The PDK used here is IHP SG13G2 with a modified .lib file: the timing, capacitance and power values were changed, while the .lef, .gds and wire RC files are unchanged. All results below are for the modified .lib, and differ from what the original PDK gives.

==> src/rtl/io_unit.sv <==
// I/O unit for the basic computer: input/output flags, device handshakes, skip and interrupt request.
// Build option: define IO_RX_FIFO_EN to place a 4-entry receive FIFO between the input device and inpr.
//
// Output path state | meaning
// OUT_IDLE          | fgo=1, no byte offered to the output device
// OUT_BUSY          | fgo=0, dev_out_valid=1, dev_out_data held until dev_out_ready
module io_unit (
  input  logic        clk,
  input  logic        rst,
  input  logic [15:0] ir,
  input  logic        io_exec,
  input  logic        int_ack,
  input  logic [7:0]  ac_low,
  output logic [7:0]  inpr,
  input  logic [7:0]  dev_in_data,
  input  logic        dev_in_valid,
  output logic        dev_in_ready,
  output logic [7:0]  dev_out_data,
  output logic        dev_out_valid,
  input  logic        dev_out_ready,
  output logic        skip,
  output logic        fgi,
  output logic        fgo,
  output logic        ien,
  output logic        irq,
  output logic        out_err
);

  typedef enum logic {OUT_IDLE, OUT_BUSY} out_state_e;

  out_state_e  out_state_q;
  logic        fgo_q;
  logic        out_valid_q;
  logic [7:0]  out_data_q;
  logic        out_err_q;

  logic        inp_cmd;
  logic        out_cmd;
  logic        ion_cmd;
  logic        iof_cmd;
  logic        unused_ir;

  logic        fgi_q, fgi_d;
  logic [7:0]  inpr_q, inpr_d;
  logic        ien_q, ien_d;
  logic        irq_q, irq_d;

  assign inp_cmd   = io_exec & ir[11];
  assign out_cmd   = io_exec & ir[10];
  assign ion_cmd   = io_exec & ir[7];
  assign iof_cmd   = io_exec & ir[6];
  assign unused_ir = ^{ir[15:12], ir[5:0]};

  assign skip = io_exec & ((ir[9] & fgi_q) | (ir[8] & fgo_q));

`ifdef IO_RX_FIFO_EN
  logic [7:0] rx_mem_q [4];
  logic [1:0] wr_ptr_q;
  logic [1:0] rd_ptr_q;
  logic [2:0] count_q;
  logic       push;
  logic       pop;

  assign dev_in_ready = (count_q != 3'd4);
  assign push         = dev_in_valid & dev_in_ready;
  // The head only moves once the CPU has consumed the previous byte.
  assign pop          = ~fgi_q & (count_q != 3'd0);

  always_comb begin
    fgi_d  = fgi_q;
    inpr_d = inpr_q;
    if (inp_cmd) fgi_d = 1'b0;
    if (pop) begin
      fgi_d  = 1'b1;
      inpr_d = rx_mem_q[rd_ptr_q];
    end
  end

  always_ff @(posedge clk or posedge rst) begin
    if (rst) begin
      for (int i = 0; i < 4; i++) rx_mem_q[i] <= 8'h00;
      wr_ptr_q <= 2'd0;
      rd_ptr_q <= 2'd0;
      count_q  <= 3'd0;
    end else begin
      if (push) begin
        rx_mem_q[wr_ptr_q] <= dev_in_data;
        wr_ptr_q           <= wr_ptr_q + 2'd1;
      end
      if (pop) rd_ptr_q <= rd_ptr_q + 2'd1;
      count_q <= count_q + {2'b00, push} - {2'b00, pop};
    end
  end
`else
  logic in_accept;

  // While fgi is set the device is held off, so an INP never races a new byte.
  assign dev_in_ready = ~fgi_q;
  assign in_accept    = dev_in_valid & ~fgi_q;

  always_comb begin
    fgi_d  = fgi_q;
    inpr_d = inpr_q;
    if (inp_cmd) fgi_d = 1'b0;
    if (in_accept) begin
      fgi_d  = 1'b1;
      inpr_d = dev_in_data;
    end
  end
`endif

  always_comb begin
    ien_d = ien_q;
    if (ion_cmd) ien_d = 1'b1;
    if (iof_cmd) ien_d = 1'b0;
    if (int_ack) ien_d = 1'b0;
  end

  assign irq_d = int_ack ? 1'b0 : (ien_q & (fgi_q | fgo_q));

  always_ff @(posedge clk or posedge rst) begin
    if (rst) begin
      fgi_q  <= 1'b0;
      inpr_q <= 8'h00;
      ien_q  <= 1'b0;
      irq_q  <= 1'b0;
    end else begin
      fgi_q  <= fgi_d;
      inpr_q <= inpr_d;
      ien_q  <= ien_d;
      irq_q  <= irq_d;
    end
  end

  always_ff @(posedge clk or posedge rst) begin
    if (rst) begin
      out_state_q <= OUT_IDLE;
      fgo_q       <= 1'b1;
      out_valid_q <= 1'b0;
      out_data_q  <= 8'h00;
      out_err_q   <= 1'b0;
    end else begin
      case (out_state_q)
        OUT_IDLE: begin
          if (out_cmd) begin
            out_data_q  <= ac_low;
            out_state_q <= OUT_BUSY;
            fgo_q       <= 1'b0;
            out_valid_q <= 1'b1;
          end
        end
        OUT_BUSY: begin
          if (out_cmd) out_err_q <= 1'b1;
          if (dev_out_ready) begin
            out_state_q <= OUT_IDLE;
            fgo_q       <= 1'b1;
            out_valid_q <= 1'b0;
          end
        end
        default: begin
          out_state_q <= OUT_IDLE;
          fgo_q       <= 1'b1;
          out_valid_q <= 1'b0;
        end
      endcase
    end
  end

  assign inpr          = inpr_q;
  assign fgi           = fgi_q;
  assign fgo           = fgo_q;
  assign ien           = ien_q;
  assign irq           = irq_q;
  assign out_err       = out_err_q;
  assign dev_out_data  = out_data_q;
  assign dev_out_valid = out_valid_q;

endmodule

==> config.mk <==
export PLATFORM = ihp-sg13g2
export DESIGN_NAME = io_unit
export DESIGN_NICKNAME = d
export VERILOG_FILES = /design/src/rtl/io_unit.sv
export SDC_FILE = /design/constraint.sdc
export NUM_CORES = 1
export LEC_CHECK = 0
export ABC_CLOCK_PERIOD_IN_PS = 1500
export BUFFER_PORTS_ARGS = -buffer_cell sg13g2_buf_4
export CAP_MARGIN = 20
export CORE_AREA = 20 20 83 86
export CTS_CLUSTER_DIAMETER = 30
export DETAILED_ROUTE_END_ITERATION = 7
export DIE_AREA = 0 0 103 106
export LIB_FILES = /design/modified/sg13g2_stdcell_typ_1p20V_25C.lib
export PLACE_DENSITY = 0.88
export SLEW_MARGIN = 10
export SYNTH_ARGS = -nofsm -noshare
export SYNTH_HDL_FRONTEND = slang
export SYNTH_SLANG_ARGS = --single-unit
==> constraint.sdc <==
create_clock -name clk -period 1.5 [get_ports clk]
set_clock_uncertainty 0.2 [all_clocks]
set_input_delay 0.225 -clock clk [delete_from_list [all_inputs] [get_ports clk]]
set_output_delay 0.225 -clock clk [all_outputs]
set_load 0.01 [all_outputs]
==> ihp-sg13g2_excerpts/config.mk <==
# From ihp-sg13g2/config.mk (excerpt)
# A value set with ?= is a default, which the design's own settings replace.
export DONT_USE_CELLS += \
sg13g2_lgcp_1 \
sg13g2_sighold \
sg13g2_slgcp_1 \
sg13g2_dfrbp_2
export IO_PLACER_V ?= Metal2
export IO_PLACER_H ?= Metal3
export CORE_MARGIN ?= 17.5
export PLACE_DENSITY ?= 0.65
export MIN_ROUTING_LAYER    ?= Metal2
export MAX_ROUTING_LAYER    ?= Metal5
==> ihp-sg13g2_excerpts/tech.lef <==
# From ihp-sg13g2/lef/sg13g2_tech.lef (excerpt)
LAYER Metal2
  TYPE ROUTING ;
  DIRECTION VERTICAL ;
  PITCH 0.48 ;
  WIDTH 0.20 ;
END Metal2
LAYER Metal3
  TYPE ROUTING ;
  DIRECTION HORIZONTAL ;
  PITCH 0.42 ;
  WIDTH 0.20 ;
END Metal3
LAYER Metal4
  TYPE ROUTING ;
  DIRECTION VERTICAL ;
  PITCH 0.48 ;
  WIDTH 0.20 ;
END Metal4
LAYER Metal5
  TYPE ROUTING ;
  DIRECTION HORIZONTAL ;
  PITCH 0.42 ;
  WIDTH 0.20 ;
END Metal5
# From ihp-sg13g2/lef/sg13g2_stdcell.lef (excerpt)
SITE CoreSite
  CLASS CORE ;
  SIZE 0.48 BY 3.78 ;
END CoreSite
==> ihp-sg13g2_excerpts/setRC.tcl <==
# From ihp-sg13g2/setRC.tcl (excerpt)
# Resistance in kohm and capacitance in pF, per um of wire. Final timing uses extracted values instead.
set_layer_rc -layer Metal2 -resistance 2.53519E-03 -capacitance 1.69121E-04
set_layer_rc -layer Metal3 -resistance 1.54329E-03 -capacitance 1.82832E-04
set_layer_rc -layer Metal4 -resistance 6.31424E-04 -capacitance 1.66454E-04
set_layer_rc -layer Metal5 -resistance 6.84051E-04 -capacitance 8.57431E-05
set_wire_rc -signal -resistance 2.07259E-03 -capacitance 1.73072E-04
set_wire_rc -clock -resistance 2.48603E-03 -capacitance 1.44812E-04
==> ihp-sg13g2_excerpts/modified/cells.lib <==
/* modified .lib (not the original values) */
/* An excerpt, not the whole library; the values are the modified ones that the flow read. It holds,
   for a selection of cell families, the type with the most instances after synthesis (run 1). It
   also covers part of the worst setup path after synthesis (run 1). Delay tables are given for some
   arcs of that path, cut to the rows and columns near its slews and loads. Where several tables fit
   an arc's edges, the slowest sets its delay; tables that set no delay on this path are left out.
   Further tables are examples, with their first few index points only. Everything else is left out.
   */
/* /design/modified/sg13g2_stdcell_typ_1p20V_25C.lib (modified) */
library (sg13g2_stdcell_typ_1p20V_25C) {
  delay_model : table_lookup;
  capacitive_load_unit (1,pf);
  leakage_power_unit : "1pW";
  time_unit : "1ns";
  voltage_unit : "1V";
  nom_voltage : 1.2;
  power_lut_template (POWER_7x7ds1) {
    variable_1 : input_transition_time;
    variable_2 : total_output_net_capacitance;
  }
  lu_table_template (TIMING_DELAY_7x7ds1) {
    variable_1 : input_net_transition;
    variable_2 : total_output_net_capacitance;
  }
  power_lut_template (passive_POWER_7x1ds1) {
    variable_1 : input_transition_time;
  }
  cell (sg13g2_a21oi_1) {
    area : 9.072;
    cell_leakage_power : 165.992;
    pin (Y) {
      direction : "output";
      function : "!((A1*A2)+B1)";
      max_capacitance : 0.3;
      timing () {
        related_pin : "A1";
        timing_sense : negative_unate;
        timing_type : combinational;
        cell_rise (TIMING_DELAY_7x7ds1) {
          index_1 ("0.0186, 0.0966");
          index_2 ("0.001, 0.0234, 0.039");
          values ( \
            "0.0633288, 0.241249, 0.362794", \
            "0.0980745, 0.285069, 0.407186" \
          );
        }
      }
      internal_power () {
        related_pin : "B1";
        rise_power (POWER_7x7ds1) {
          index_1 ("0.0186, 0.0966");
          index_2 ("0.001, 0.0234, 0.039");
          values ( \
            "0.00425523, 0.00510423, 0.00502591", \
            "0.00414244, 0.00463202, 0.00472315" \
          );
        }
      }
    }
    pin (A1) {
      direction : "input";
      capacitance : 0.00301392;
      rise_capacitance : 0.00298592;
      fall_capacitance : 0.00304192;
    }
    pin (A2) {
      direction : "input";
      capacitance : 0.00304949;
      rise_capacitance : 0.00309582;
      fall_capacitance : 0.00300316;
    }
    pin (B1) {
      direction : "input";
      capacitance : 0.00287829;
      rise_capacitance : 0.0029488;
      fall_capacitance : 0.00280779;
    }
  }
  cell (sg13g2_and2_1) {
    area : 9.072;
    cell_leakage_power : 185.774;
    pin (X) {
      direction : "output";
      function : "(A*B)";
      max_capacitance : 0.3;
      timing () {
        related_pin : "A";
        timing_sense : positive_unate;
        timing_type : combinational;
        cell_rise (TIMING_DELAY_7x7ds1) {
          index_1 ("0.0186, 0.0966");
          index_2 ("0.001, 0.0234, 0.039");
          values ( \
            "0.0822089, 0.167502, 0.221693", \
            "0.122124, 0.208624, 0.262721" \
          );
        }
      }
    }
    pin (A) {
      direction : "input";
      capacitance : 0.00287309;
      rise_capacitance : 0.00287514;
      fall_capacitance : 0.00287104;
    }
    pin (B) {
      direction : "input";
      capacitance : 0.00286582;
      rise_capacitance : 0.00292613;
      fall_capacitance : 0.0028055;
    }
  }
  cell (sg13g2_buf_4) {
    area : 14.5152;
    cell_leakage_power : 425.066;
    pin (X) {
      direction : "output";
      function : "A";
      max_capacitance : 1.2;
      timing () {
        related_pin : "A";
        timing_sense : positive_unate;
        timing_type : combinational;
        cell_rise (TIMING_DELAY_7x7ds1) {
          index_1 ("0.0186, 0.0966");
          index_2 ("0.001, 0.0936, 0.156");
          values ( \
            "0.07228, 0.149401, 0.194304", \
            "0.114813, 0.193141, 0.23781" \
          );
        }
      }
    }
    pin (A) {
      direction : "input";
      capacitance : 0.00362811;
      rise_capacitance : 0.00378202;
      fall_capacitance : 0.00347421;
    }
  }
  cell (sg13g2_dfrbpq_1) {
    area : 48.9888;
    cell_leakage_power : 867.877;
    pin (Q) {
      direction : "output";
      function : "IQ";
      max_capacitance : 0.3;
      timing () {
        related_pin : "CLK";
        timing_sense : non_unate;
        timing_type : rising_edge;
        cell_rise (TIMING_DELAY_7x7ds1) {
          index_1 ("0.0186, 0.0966");
          index_2 ("0.001, 0.0234");
          values ( \
            "0.259478, 0.367783", \
            "0.321846, 0.431105" \
          );
        }
      }
    }
    pin (CLK) {
      direction : "input";
      capacitance : 0.00276968;
      rise_capacitance : 0.00296935;
      fall_capacitance : 0.00253673;
      internal_power () {
        rise_power (passive_POWER_7x1ds1) {
          index_1 ("0.0186, 0.0966, 0.174");
          values ( \
            "0.013919, 0.0134322, 0.0134655" \
          );
        }
      }
    }
    pin (D) {
      direction : "input";
      capacitance : 0.00141962;
      rise_capacitance : 0.00140953;
      fall_capacitance : 0.00142972;
    }
    pin (RESET_B) {
      direction : "input";
      capacitance : 0.00508666;
      rise_capacitance : 0.00509659;
      fall_capacitance : 0.00507838;
    }
    ff (IQ,IQN) {
      clear : "RESET_B'";
      clocked_on : "CLK";
      next_state : "D";
    }
  }
  cell (sg13g2_inv_1) {
    area : 5.4432;
    cell_leakage_power : 125.376;
    pin (Y) {
      direction : "output";
      function : "!(A)";
      max_capacitance : 0.3;
      timing () {
        related_pin : "A";
        timing_sense : negative_unate;
        timing_type : combinational;
        cell_rise (TIMING_DELAY_7x7ds1) {
          index_1 ("0.0186, 0.0966, 0.174");
          index_2 ("0.001, 0.0234, 0.039");
          values ( \
            "0.0294075, 0.121403, 0.183236", \
            "0.0569618, 0.182152, 0.246449", \
            "0.0707268, 0.230273, 0.302069" \
          );
        }
      }
    }
    pin (A) {
      direction : "input";
      capacitance : 0.00301082;
      rise_capacitance : 0.00306516;
      fall_capacitance : 0.0029565;
    }
  }
  cell (sg13g2_mux2_1) {
    area : 18.144;
    cell_leakage_power : 367.045;
    pin (X) {
      direction : "output";
      function : "(!S*A0)+(S*A1)";
      max_capacitance : 0.3;
      timing () {
        related_pin : "S";
        timing_sense : negative_unate;
        timing_type : combinational;
        when : "(A0 * !A1)";
        cell_fall (TIMING_DELAY_7x7ds1) {
          index_1 ("0.0186, 0.0966");
          index_2 ("0.001, 0.0234");
          values ( \
            "0.206524, 0.304979", \
            "0.256268, 0.354616" \
          );
        }
      }
      internal_power () {
        related_pin : "S";
        rise_power (POWER_7x7ds1) {
          index_1 ("0.0186, 0.0966");
          index_2 ("0.001, 0.0234, 0.039");
          values ( \
            "0.0142505, 0.0148481, 0.0148912", \
            "0.0141071, 0.0146744, 0.0147661" \
          );
        }
      }
    }
    pin (A0) {
      direction : "input";
      capacitance : 0.00291958;
      rise_capacitance : 0.00296416;
      fall_capacitance : 0.00287498;
    }
    pin (A1) {
      direction : "input";
      capacitance : 0.00302884;
      rise_capacitance : 0.00307325;
      fall_capacitance : 0.00298444;
    }
    pin (S) {
      direction : "input";
      capacitance : 0.00530283;
      rise_capacitance : 0.00535142;
      fall_capacitance : 0.00525423;
    }
  }
  cell (sg13g2_nand2b_1) {
    area : 9.072;
    cell_leakage_power : 169.776;
    pin (Y) {
      direction : "output";
      function : "!(!A_N*B)";
      max_capacitance : 0.3;
    }
    pin (A_N) {
      direction : "input";
      capacitance : 0.00325116;
      rise_capacitance : 0.00329454;
      fall_capacitance : 0.00320778;
    }
    pin (B) {
      direction : "input";
      capacitance : 0.00438679;
      rise_capacitance : 0.00455838;
      fall_capacitance : 0.00421521;
    }
  }
  cell (sg13g2_nand3b_1) {
    area : 12.7008;
    pin (Y) {
      direction : "output";
      function : "!(!A_N*B*C)";
      max_capacitance : 0.3;
      timing () {
        related_pin : "A_N";
        timing_sense : positive_unate;
        timing_type : combinational;
        cell_rise (TIMING_DELAY_7x7ds1) {
          index_1 ("0.0966, 0.174");
          index_2 ("0.001, 0.0234");
          values ( \
            "0.113968, 0.198108", \
            "0.141362, 0.226072" \
          );
        }
      }
    }
    pin (A_N) {
      direction : "input";
      capacitance : 0.00322271;
      rise_capacitance : 0.00326615;
      fall_capacitance : 0.00317926;
    }
    pin (B) {
      direction : "input";
      capacitance : 0.00431098;
      rise_capacitance : 0.00446425;
      fall_capacitance : 0.0041577;
    }
    pin (C) {
      direction : "input";
      capacitance : 0.00433527;
      rise_capacitance : 0.00451117;
      fall_capacitance : 0.00415937;
    }
  }
  cell (sg13g2_nor2b_1) {
    area : 9.072;
    cell_leakage_power : 200.597;
    pin (Y) {
      direction : "output";
      function : "!(A+!B_N)";
      max_capacitance : 0.3;
      timing () {
        related_pin : "A";
        timing_sense : negative_unate;
        timing_type : combinational;
        cell_rise (TIMING_DELAY_7x7ds1) {
          index_1 ("0.0186, 0.0966, 0.174");
          index_2 ("0.001, 0.0234, 0.039");
          values ( \
            "0.035322, 0.168088, 0.258256", \
            "0.0582541, 0.20336, 0.293643", \
            "0.0706163, 0.236802, 0.328509" \
          );
        }
      }
    }
    pin (A) {
      direction : "input";
      capacitance : 0.00321583;
      rise_capacitance : 0.00329712;
      fall_capacitance : 0.00313454;
    }
    pin (B_N) {
      direction : "input";
      capacitance : 0.00249252;
      rise_capacitance : 0.00252574;
      fall_capacitance : 0.00245931;
    }
  }
  cell (sg13g2_o21ai_1) {
    area : 9.072;
    cell_leakage_power : 145.636;
    pin (Y) {
      direction : "output";
      function : "!((A1+A2)*B1)";
      max_capacitance : 0.3;
      timing () {
        related_pin : "A1";
        timing_sense : negative_unate;
        timing_type : combinational;
        cell_rise (TIMING_DELAY_7x7ds1) {
          index_1 ("0.0186, 0.0966");
          index_2 ("0.001, 0.0234, 0.039");
          values ( \
            "0.0681783, 0.2281, 0.337604", \
            "0.0972553, 0.261153, 0.370945" \
          );
        }
      }
    }
    pin (A1) {
      direction : "input";
      capacitance : 0.00482132;
      rise_capacitance : 0.00495378;
      fall_capacitance : 0.00468886;
    }
    pin (A2) {
      direction : "input";
      capacitance : 0.00477706;
      rise_capacitance : 0.00504438;
      fall_capacitance : 0.00450973;
    }
    pin (B1) {
      direction : "input";
      capacitance : 0.00458977;
      rise_capacitance : 0.00471846;
      fall_capacitance : 0.00446109;
    }
  }
}
Results with the modified .lib:
After elaboration in Yosys (flattened, before gate mapping)
Index checks and enable logic that the tools add are counted.
Operators by class
  equal/unequal tests: 2
  multiplexer cells: 15
  bitwise gates (word level): 13
  reductions and logical operators: 5
Operators by type and width (number)
  1-bit 2-to-1 mux: 12
  1-bit AND: 9
  1-bit case mux with 2 select lines: 3
  2-bit AND reduction: 3
  2-bit inequality test, second input constant: 2
  3-bit nonzero test: 1
  1-bit inverter: 2
  1-bit bitwise OR: 2
  2-bit nonzero test: 1
Word-level totals
  input bits: 38
  output and inout port bits: 24
  logic and storage cells: 44
  flip-flop bits (word level): 23

Logic depth before layout (Yosys ltp)
Gate-level depths: netlist (run 1).
  word-level depth: 4
  mapped depth: 3
  mapped depth without buffers: 2

Worst setup path before layout (run 1)
No wires, ideal clock.
  path kind: register to register
  from: reg out_state_q
  to: reg out_data_q[0], in the netlist dev_out_data[0]
  arrival time: 0.839 ns
  required time: 1.088 ns
  stages on the path, launching flop included: 4
  period minus slack after synthesis: 1.252 ns
  path buffers: 1
  setup slack: 0.248 ns
  setup time: 0.212 ns
  path through: dfrbpq_1 nand3b_1 buf_4 mux2_1
On the way
  word-level cells in the longest chain between the ends: 2
Ends and longest elaborated chain
  start, declared: RTL line 31  | out_state_e out_state_q;
  start signal, assigned: RTL line 137  | out_state_q <= OUT_IDLE;
  start signal, assigned: RTL line 147  | out_state_q <= OUT_BUSY;
  start signal, assigned: RTL line 155  | out_state_q <= OUT_IDLE;
  1-bit inverter (no line)
  2-bit AND reduction (no line)
  end signal, assigned: RTL line 146  | out_data_q <= ac_low;
  end, declared: RTL line 34  | logic [7:0] out_data_q;
Every way passes these cells.
A chain may end at the register's enable or synchronous reset.

Worst setup path in the final report (run 1)
  from: reg out_state_q
  to: reg out_data_q[2], in the netlist dev_out_data[2]
The elaborated chain is that of the path after synthesis.

Cells and area after synthesis (run 1), for the excerpt's cell types
Instances and area
  dfrbpq_1: number 23, total area 1126.7 um^2
  mux2_1: number 16, total area 290.3 um^2
  inv_1: number 6, total area 32.7 um^2
  a21oi_1: number 4, total area 36.3 um^2
  nand2b_1: number 3, total area 27.2 um^2
  o21ai_1: number 3, total area 27.2 um^2
  nor2b_1: number 2, total area 18.1 um^2
  buf_4: number 1, total area 14.5 um^2
  nand3b_1: number 1, total area 12.7 um^2
  and2_1: number 1, total area 9.1 um^2
  other types (4): number 5, total area 45.4 um^2
  total: number 65, total area 1640.2 um^2

Worst setup path after synthesis (run 1), arc by arc
No wires, ideal clock.
Launch
  path kind: register to register
  clock arrival at the launching flip-flop: 0.0000 ns
Arcs
  dfrbpq_1: arc CLK to Q, edge in and out rise to rise, input slew 0.0000 ns, output load 0.0138 pF, arc delay 0.3061 ns, arrival at the output 0.3061 ns
  nand3b_1: arc A_N to Y, edge in and out rise to rise, input slew 0.1097 ns, output load 0.0091 pF, arc delay 0.1492 ns, arrival at the output 0.4553 ns
  buf_4: arc A to X, edge in and out rise to rise, input slew 0.0704 ns, output load 0.0516 pF, arc delay 0.1431 ns, arrival at the output 0.5984 ns
  mux2_1: arc S to X, edge in and out rise to fall, input slew 0.0698 ns, output load 0.0014 pF, arc delay 0.2410 ns, arrival at the output 0.8395 ns
End of the path
  arrival time: 0.8395 ns
  required time: 1.0878 ns
  setup slack: 0.2483 ns

Results with the modified .lib:
==> results.toml, run 1 <==
[finish]
drive_above_1_share = 0.480
final_nets = 166
instances_no_fill = 127
area_delta_synth_final_pct = 51.9
diodes = 0

[cts]
cts_tree = "built"
clock_latency_ps = 190
cts_buffers = 5
htreeDepth = 2
clk_pin_slew_ps = 60
clk_path_buf_depth = 2
clock-sinks = 23
root_buffer = "buf_2"

[setup_path]
crit_buf_inv = 1
start_kind = "flip-flop"
cpLargestDelayFamily = "flip-flops"
reg2reg_depth = 3
cpMaxStageDelayCell = "dfrbpq_1"
critical_path_peak_fanout = 8
end_kind = "flip-flop"
cp.arrival_ps = 1230
max_stage_delay_ps = 370
cp.required_ps = 1300
rr_endpoint = "dev_out_data[2]"
r2r_setup_slack_ps = 70
crit_type = "reg2reg"
timing.rr.start = "out_state_q"
cp_cell_sequence = "nand3b_1 -> buf_2 -> mux2_1"

[grt]
overflow = 0
grt_pass1_vias = 721
grt_use_total = 0.0489
antenna_found_initial = 0
grt_pass1_wl_um = 5430
grt_max_degree = 9

[placed_design]
gp_congestion = 0.558
hpwl_um = 3090
dp_slack_ps = 36.3
placedCellCount = 120
portBuffers = 51

[synth]
syn-instance-count = 65
synth.most_common_cell = "dfrbpq_1"
ys.warnings.count = 1
syn-num-nets = 103
synth.area.top_cells = "dfrbpq_1 (69%), mux2_1 (18%), a21oi_1 (2.2%)"
synthDistinctLibCells = 14
avgSynthCellArea_um2 = 25.2
synthesis.area_mm2 = 0.00164
synth.top_cell.area_share = 0.687
synth_top_area_cell = "dfrbpq_1"
ys_ff_latch = 23
synthFlopType = "dfrbpq_1"
netlist_top_cells_count = "dfrbpq_1 (23), mux2_1 (16), inv_1 (6)"
seq_area_frac_synth = 0.687

[floorplanning]
die_y_um = 106
die_x_um = 103
core_mm2 = 0.00377
tap_cells = 0
row_count = 16
ios = 62
initial_utilization = 0.435
dieArea_mm2 = 0.0109

[route]
wl_per_cell_um = 28.7
drt_iter0_markers = 16
drt-total-wl_um = 3650
vias_per_cell = 5.24
firstDrtPassIters = 4
route.vias.total = 666
detail-route-antenna-nets = 0
drc = 0

[outcome]
status = "finished clean"

[power]
leakage_uw = 0.196
power.total_uw = 1970
irDropWorstVdd_uv = 4290
cellPowerDensity_mw_per_mm2 = 792

[timing]
worst_slew_margin_rel = 0.881
period_share = 0.954
setup_violations = 0
final_max_slew_viol_count = 0
timing.final.ws_setup_ps = 69.7
hold_violations = 0
rsz0062_at_grt = "no"
timing.hold.ws_ps = 60.8
fmax_mhz = 699
finalSetupTns_ps = 0
drv_fanout = 0
tightest_slew_ps = 298
finalCriticalPeriod_ps = 1430

[flow_run]
cap_viol_max_count = 0

[hold_path]
hold_path_class = "in2reg"
hp-start = "int_ack"
hold_depth = 3
min_to = "ien"
where the power goes:
part | internal [uW] | switching (uW) | total [uW]
clock | 72.8 | 120 | 193
combinational | 321 | 134 | 455
sequential | 1270 | 56.9 | 1320
total | 1660 | 311 | 1970
layout by cell type, fill, tap and decap left out:
master | synthesis | final
nand3_1 | 1 | 1
buf_1 | 0 | 2
nor2b_1 | 2 | 2
a21oi_1 | 4 | 4
inv_1 | 6 | 7
dlygate4sd3_1 | 0 | 1
buf_2 | 1 | 8
nand3b_1 | 1 | 1
nand2_1 | 2 | 2
dfrbpq_1 | 23 | 22
dfrbpq_2 | 0 | 1
a21o_1 | 1 | 1
and2_1 | 1 | 1
nand2b_1 | 3 | 3
buf_8 | 0 | 1
o21ai_1 | 3 | 3
buf_4 | 1 | 51
mux2_1 | 16 | 16
stage by stage:
step / area, um2 / utilization
finish: 2490 / 0.660
global route: 2490 / 0.660
CTS: 2490 / 0.660
detailed placement: 2420 / 0.641
global placement: 2420 / 0.641
floorplan: 1640 / -
cell families after synthesis:
family / Yosys count / synth area share
flip-flops: 23 / 0.687
AO/OA/AOI/OAI: 8 / 0.0465
multiplexers: 16 / 0.177
AND/OR/NAND/NOR: 10 / 0.0553
buffers and inverters: 8 / 0.0343
metal layers:
layer	global-route usage	part of all wire	wire (um)	vias to the layer above
Metal5	0	0	0	-
Metal4	0	0.0085	31	0
Metal3	0.0803	0.47	1710	9
Metal2	0.121	0.52	1910	296
Metal1	-	-	-	361
registers in the layout, summed over array words and instances, names as in the netlist:
register,cells
fgo,1
ien,1
inpr,8
dev_out_data,8
irq,1
out_state_q,1
out_err,1
dev_out_valid,1
fgi,1
worst reg2reg max path: stages (launching register included):
cell and delay, ps:
dfrbpq_1 370, nand3b_1 240, buf_2 190, mux2_1 230
area by class of cell:
type	count	area, um2
flip-flops and latches	23	1130
clock inverters	1	5.44
fillers	176	1280
inverters	6	32.7
repair buffers	58	822
clock buffers	5	45.4
multi-input cells	34	457
what timing repair did:
item	in CTS	in global routing
setup buffers	0	0
hold buffers	1	0
resized for setup	1	1
pin swaps	0	0
endpoints found under the hold margin	1	0
setup endpoints to repair	1	1
how the worst max path moves through the flow:
stage	from	end	slack, ps	depth (start not counted)
after floorplan	rst	dev_out_data[0]	90	1
after global placement	out_state_q	dev_out_data[6]	60	3
after detailed placement	out_state_q	dev_out_data[6]	40	3
after CTS	out_state_q	dev_out_data[2]	80	3
after global routing	out_state_q	dev_out_data[5]	10	3
final	out_state_q	dev_out_data[2]	70	3
No activity file was read; power rests on OpenSTA's default activity.
==> run 2, diff against run 1 <==
--- a/config.mk
+++ b/config.mk
@@ -9,6 +9,7 @@
 export BUFFER_PORTS_ARGS = -buffer_cell sg13g2_buf_4
 export CAP_MARGIN = 20
 export CORE_AREA = 20 20 83 86
+export CTS_BUF_LIST = sg13g2_buf_4 sg13g2_buf_8
 export CTS_CLUSTER_DIAMETER = 30
 export DETAILED_ROUTE_END_ITERATION = 7
 export DIE_AREA = 0 0 103 106
Results with the modified .lib:
==> results.toml, run 2 (synthesis results as in run 1) <==
[grt]
grt_max_degree = 9
grt_pass1_wl_um = 5390
overflow = 0
antenna_found_initial = 0
grt_use_total = 0.0489
grt_pass1_vias = 719

[cts]
clock-sinks = 23
root_buffer = "buf_4"
cts_buffers = 5
clk_path_buf_depth = 2
cts_tree = "built"
clock_latency_ps = 190
postCtsSetupBuffers = 0
clk_pin_slew_ps = 40
htreeDepth = 2
holdBufCountCts = 0

[timing]
finalSetupTns_ps = 0
final_max_slew_viol_count = 0
period_share = 0.947
finalCriticalPeriod_ps = 1420
timing.final.ws_setup_ps = 80.2
drv_fanout = 0
hold_violations = 0
fmax_mhz = 704
worst_slew_margin_rel = 0.883
tightest_slew_ps = 293
rsz0062_at_grt = "no"
timing.hold.ws_ps = 13.1
setup_violations = 0

[route]
wl_metal3_um = 1720
drt_iter0_markers = 20
vias_per_cell = 5.31
wl_metal4_um = 7
wl_per_cell_um = 28.9
drt-total-wl_um = 3640
firstDrtPassIters = 3
detail-route-antenna-nets = 0
drt-metal2-wl_um = 1920
route.vias.total = 669
drc = 0

[finish]
diodes = 0
mostFrequentLayoutCell = "buf_4"
final_cell_mix = "buf_4 (56), dfrbpq_1 (23), mux2_1 (16), inv_1 (7), a21oi_1 (4)"
final_nets = 165
area_delta_synth_final_pct = 52.4
num-fill-cells = 177
drive_above_1_share = 0.476

[power]
cellPowerDensity_mw_per_mm2 = 814
pwr-share-comb = 0.223
clkPwrFrac = 0.125
power_frac_seq = 0.652
power.internal_uw = 1720
p_sw_uw = 313
irDropWorstVdd_uv = 5070
power.total_uw = 2040
leakage_uw = 0.195
p_sw_frac = 0.154

[setup_path]
cp.required_ps = 1290
end_kind = "flip-flop"
cpLargestDelayFamily = "flip-flops"
crit_buf_inv = 1
r2r_setup_slack_ps = 80
cpMaxStageDelayCell = "dfrbpq_1"
start_kind = "flip-flop"
max_stage_delay_ps = 350
critical_path_peak_fanout = 8
cp.arrival_ps = 1210
reg2reg_depth = 3
rr_endpoint = "dev_out_data[2]"
cp_cell_sequence = "nand3b_1 -> buf_2 -> mux2_1"
timing.rr.start = "out_state_q"
crit_type = "reg2reg"

[floorplanning]
row_count = 16
core_mm2 = 0.00377
dieArea_mm2 = 0.0109
die_y_um = 106
tap_cells = 0
initial_utilization = 0.435
ios = 62
die_x_um = 103

[placed_design]
hpwl_um = 3090
gp_congestion = 0.558
portBuffers = 51
dp_slack_ps = 36.3

[outcome]
status = "finished clean"

[flow_run]
cap_viol_max_count = 0

[hold_path]
hp-start = "dev_out_ready"
hold_path_class = "in2reg"
hold_depth = 2
min_to = "out_state_q"
## run 2: how the worst max path moves through the flow
stage / start / end / slack [ps] / cells past startpoint
after global placement: out_state_q / dev_out_data[6] / 60 / 3
after detailed placement: out_state_q / dev_out_data[6] / 40 / 3
final: out_state_q / dev_out_data[2] / 80 / 3
after CTS: out_state_q / dev_out_data[2] / 3 / 3
after floorplan: rst / dev_out_data[0] / 90 / 1
after global routing: out_state_q / dev_out_data[2] / 10 / 3
## run 2: worst register-to-register path: stages, from the launching register on
cell and delay [ps]:
dfrbpq_1 350, nand3b_1 240, buf_2 190, mux2_1 230
## run 2: power by group through the flow
stage	clock, uW	sequential, uW	combinational, uW
global placement	0	1340	453
finish	254	1330	453
global route	288	1340	483
detailed placement	0	1340	463
CTS	262	1330	463
floorplan	0	1360	170
## run 2: what timing repair did
item                                    in CTS  in global routing
endpoints found under the hold margin        0                  0
endpoints found under the setup margin       0                  7
resized for setup                            0                  1
## run 2: final cells by class
cell class                      count  area [um2]  share of cell area
Clock buffer                        5        72.6              0.0290
Timing Repair Buffer               57         806               0.322
Clock inverter                      1        5.44             0.00218
Inverter                            6        32.7              0.0131
Sequential cell                    23        1130               0.451
Multi-Input combinational cell     34         457               0.183
## run 2: per-stage QoR
step	std cells	instance area, um2	utilization
global placement	120	2420	0.641
detailed placement	120	2420	0.641
CTS	126	2500	0.662
global route	126	2500	0.663
finish	126	2500	0.663
floorplan	65	1640	-
## run 2: routing by layer
metal   part of all wire  up-vias  GRT usage
Metal5                 0        -          0
Metal4            0.0019        0          0
Metal3              0.47        6     0.0790
Metal2              0.53      303      0.123
Metal1                 -      360          -
==> run 3, diff against run 2 <==
==> config.mk (replaced) <==
export PLATFORM = ihp-sg13g2
export DESIGN_NAME = io_unit
export DESIGN_NICKNAME = d
export VERILOG_FILES = /design/src/rtl/io_unit.sv
export SDC_FILE = /design/constraint.sdc
export NUM_CORES = 1
export LEC_CHECK = 0
export ABC_CLOCK_PERIOD_IN_PS = 1150
export BUFFER_PORTS_ARGS = -buffer_cell sg13g2_buf_4
export CAP_MARGIN = 20
export CORE_AREA = 20 20 86 89
export CTS_BUF_LIST = sg13g2_buf_4 sg13g2_buf_8
export CTS_CLUSTER_DIAMETER = 30
export DETAILED_ROUTE_END_ITERATION = 7
export DIE_AREA = 0 0 106 109
export LIB_FILES = /design/modified/sg13g2_stdcell_typ_1p20V_25C.lib
export PLACE_DENSITY = 0.85
export SLEW_MARGIN = 10
export SYNTH_ARGS = -nofsm -noshare
export SYNTH_HDL_FRONTEND = slang
export SYNTH_SLANG_ARGS = --single-unit
==> constraint.sdc (replaced) <==
create_clock -name clk -period 1.15 [get_ports clk]
set_clock_uncertainty 0.2 [all_clocks]
set_input_delay 0.1725 -clock clk [delete_from_list [all_inputs] [get_ports clk]]
set_output_delay 0.1725 -clock clk [all_outputs]
set_load 0.01 [all_outputs]
Results with the modified .lib:
==> results.toml, run 3 (synthesis results as in run 1) <==
[timing]
setup_violations = 19
rsz0062_at_grt = "yes"
fmax_mhz = 784
hold_violations = 0
tightest_slew_ps = 124
finalCriticalPeriod_ps = 1270
final_max_slew_viol_count = 0
worst_slew_margin_rel = 0.951
timing.hold.ws_ps = 6.30
period_share = 1.11
finalSetupTns_ps = -1410
drv_fanout = 0
timing.final.ws_setup_ps = -125

[grt]
grt_pass1_vias = 795
overflow = 0
grt_use_total = 0.0480
grt_max_degree = 9
antenna_found_initial = 0
grt_pass1_wl_um = 5710

[route]
drc = 0
detail-route-antenna-nets = 0
drt_iter0_markers = 22
vias_per_cell = 4.96
drt-total-wl_um = 3760
firstDrtPassIters = 4
route.vias.total = 665
wl_per_cell_um = 28.1

[power]
clkPwrFrac = 0.124
power_frac_seq = 0.634
cellPowerDensity_mw_per_mm2 = 1040
p_sw_frac = 0.159
power.internal_uw = 2310
leakage_uw = 0.242
pwr-share-comb = 0.243
p_sw_uw = 435
irDropWorstVdd_uv = 8270

[outcome]
status = "complete, but fails checks"
violations = "negative setup slack"

[cts]
htreeDepth = 2
cts_buffers = 5
clk_path_buf_depth = 2
clk_pin_slew_ps = 40
cts_tree = "built"
clock_latency_ps = 190
root_buffer = "buf_4"
clock-sinks = 23

[setup_path]
cp.required_ps = 780
cp_cell_sequence = "buf_8 -> nand2_2 -> a21oi_2 -> buf_4"
cp.arrival_ps = 900
crit_type = "reg2out"
reg2reg_depth = 3
cpMaxStageDelayCell = "dfrbpq_2"
critical_path_peak_fanout = 4
crit_buf_inv = 2
end_kind = "output pin"
start_kind = "flip-flop"
cpLargestDelayFamily = "flip-flops"
crit_cells = 4
max_stage_delay_ps = 330

[finish]
final_nets = 172
mostFrequentLayoutCell = "buf_4"
final_cell_mix = "buf_4 (56), dfrbpq_1 (20), mux2_1 (16), buf_1 (6), inv_1 (5)"
diodes = 0
drive_above_1_share = 0.530
stdcell_area_mm2 = 0.00263
area_delta_synth_final_pct = 60.1

[placed_design]
dp_slack_ps = -92.1
gp_congestion = 0.556
portBuffers = 51
placed_area_mm2 = 0.00247
hpwl_um = 3200

[floorplanning]
core_mm2 = 0.00423
tap_cells = 0
row_count = 17
dieArea_mm2 = 0.0116
die_y_um = 109
ios = 62
initial_utilization = 0.388
die_x_um = 106

[flow_run]
cap_viol_max_count = 0

[hold_path]
hold_depth = 3
hold_path_class = "in2reg"
-- run 3: what timing repair did --
item,4_1_cts,5_1_grt
pin swaps,1,1
hold endpoints to repair,1,0
setup endpoints to repair,20,21
hold buffers,1,0
gates resized for setup,6,5
setup buffers,1,0
-- run 3: power groups by stage --
| stage | registers, uW | clock network, uW | logic [uW] |
|---|---|---|---|
| finish | 1740 | 339 | 665 |
| global route | 1750 | 372 | 707 |
| CTS | 1740 | 351 | 646 |
| detailed placement | 1750 | 0 | 627 |
| global placement | 1740 | 0 | 614 |
| floorplan | 1770 | 0 | 225 |
-- run 3: worst paths after layout --
path                              from               to  slack [ps]
max reg2reg                out_state_q  dev_out_data[3]        -120
min in group asynchronous          rst  dev_out_data[1]         130
max in group asynchronous          rst              ien         390
min reg2reg                    out_err          out_err         280
min                            int_ack              ien           6
max                                fgi             skip        -120
-- run 3: per-stage QoR --
step,cells,power (uW),utilization
global route,134,2830,0.621
finish,134,2740,0.621
global placement,125,2360,0.584
detailed placement,125,2380,0.584
CTS,134,2740,0.614
floorplan,65,2000,-
-- run 3: metal layers --
layer   GRT usage  vias up  part of all wire  wire [um]
Metal1          -      379                 -          -
Metal5          0        -                 0          0
Metal3     0.0768        2              0.44       1650
Metal2      0.120      284              0.56       2110
Metal4          0        0            0.0013          5
-- run 3: layout make-up --
cell class / count / area, um2
clock inverters: 2 / 10.9
clock buffers: 5 / 72.6
inverters: 6 / 41.7
repair buffers: 64 / 898
flip-flops and latches: 23 / 1130
fillers: 206 / 1600
multi-input cells: 34 / 470
-- run 3: tightest hold or removal path: stages --
cell     delay, ps
buf_4           70
a21oi_1         40
nor2b_1         70
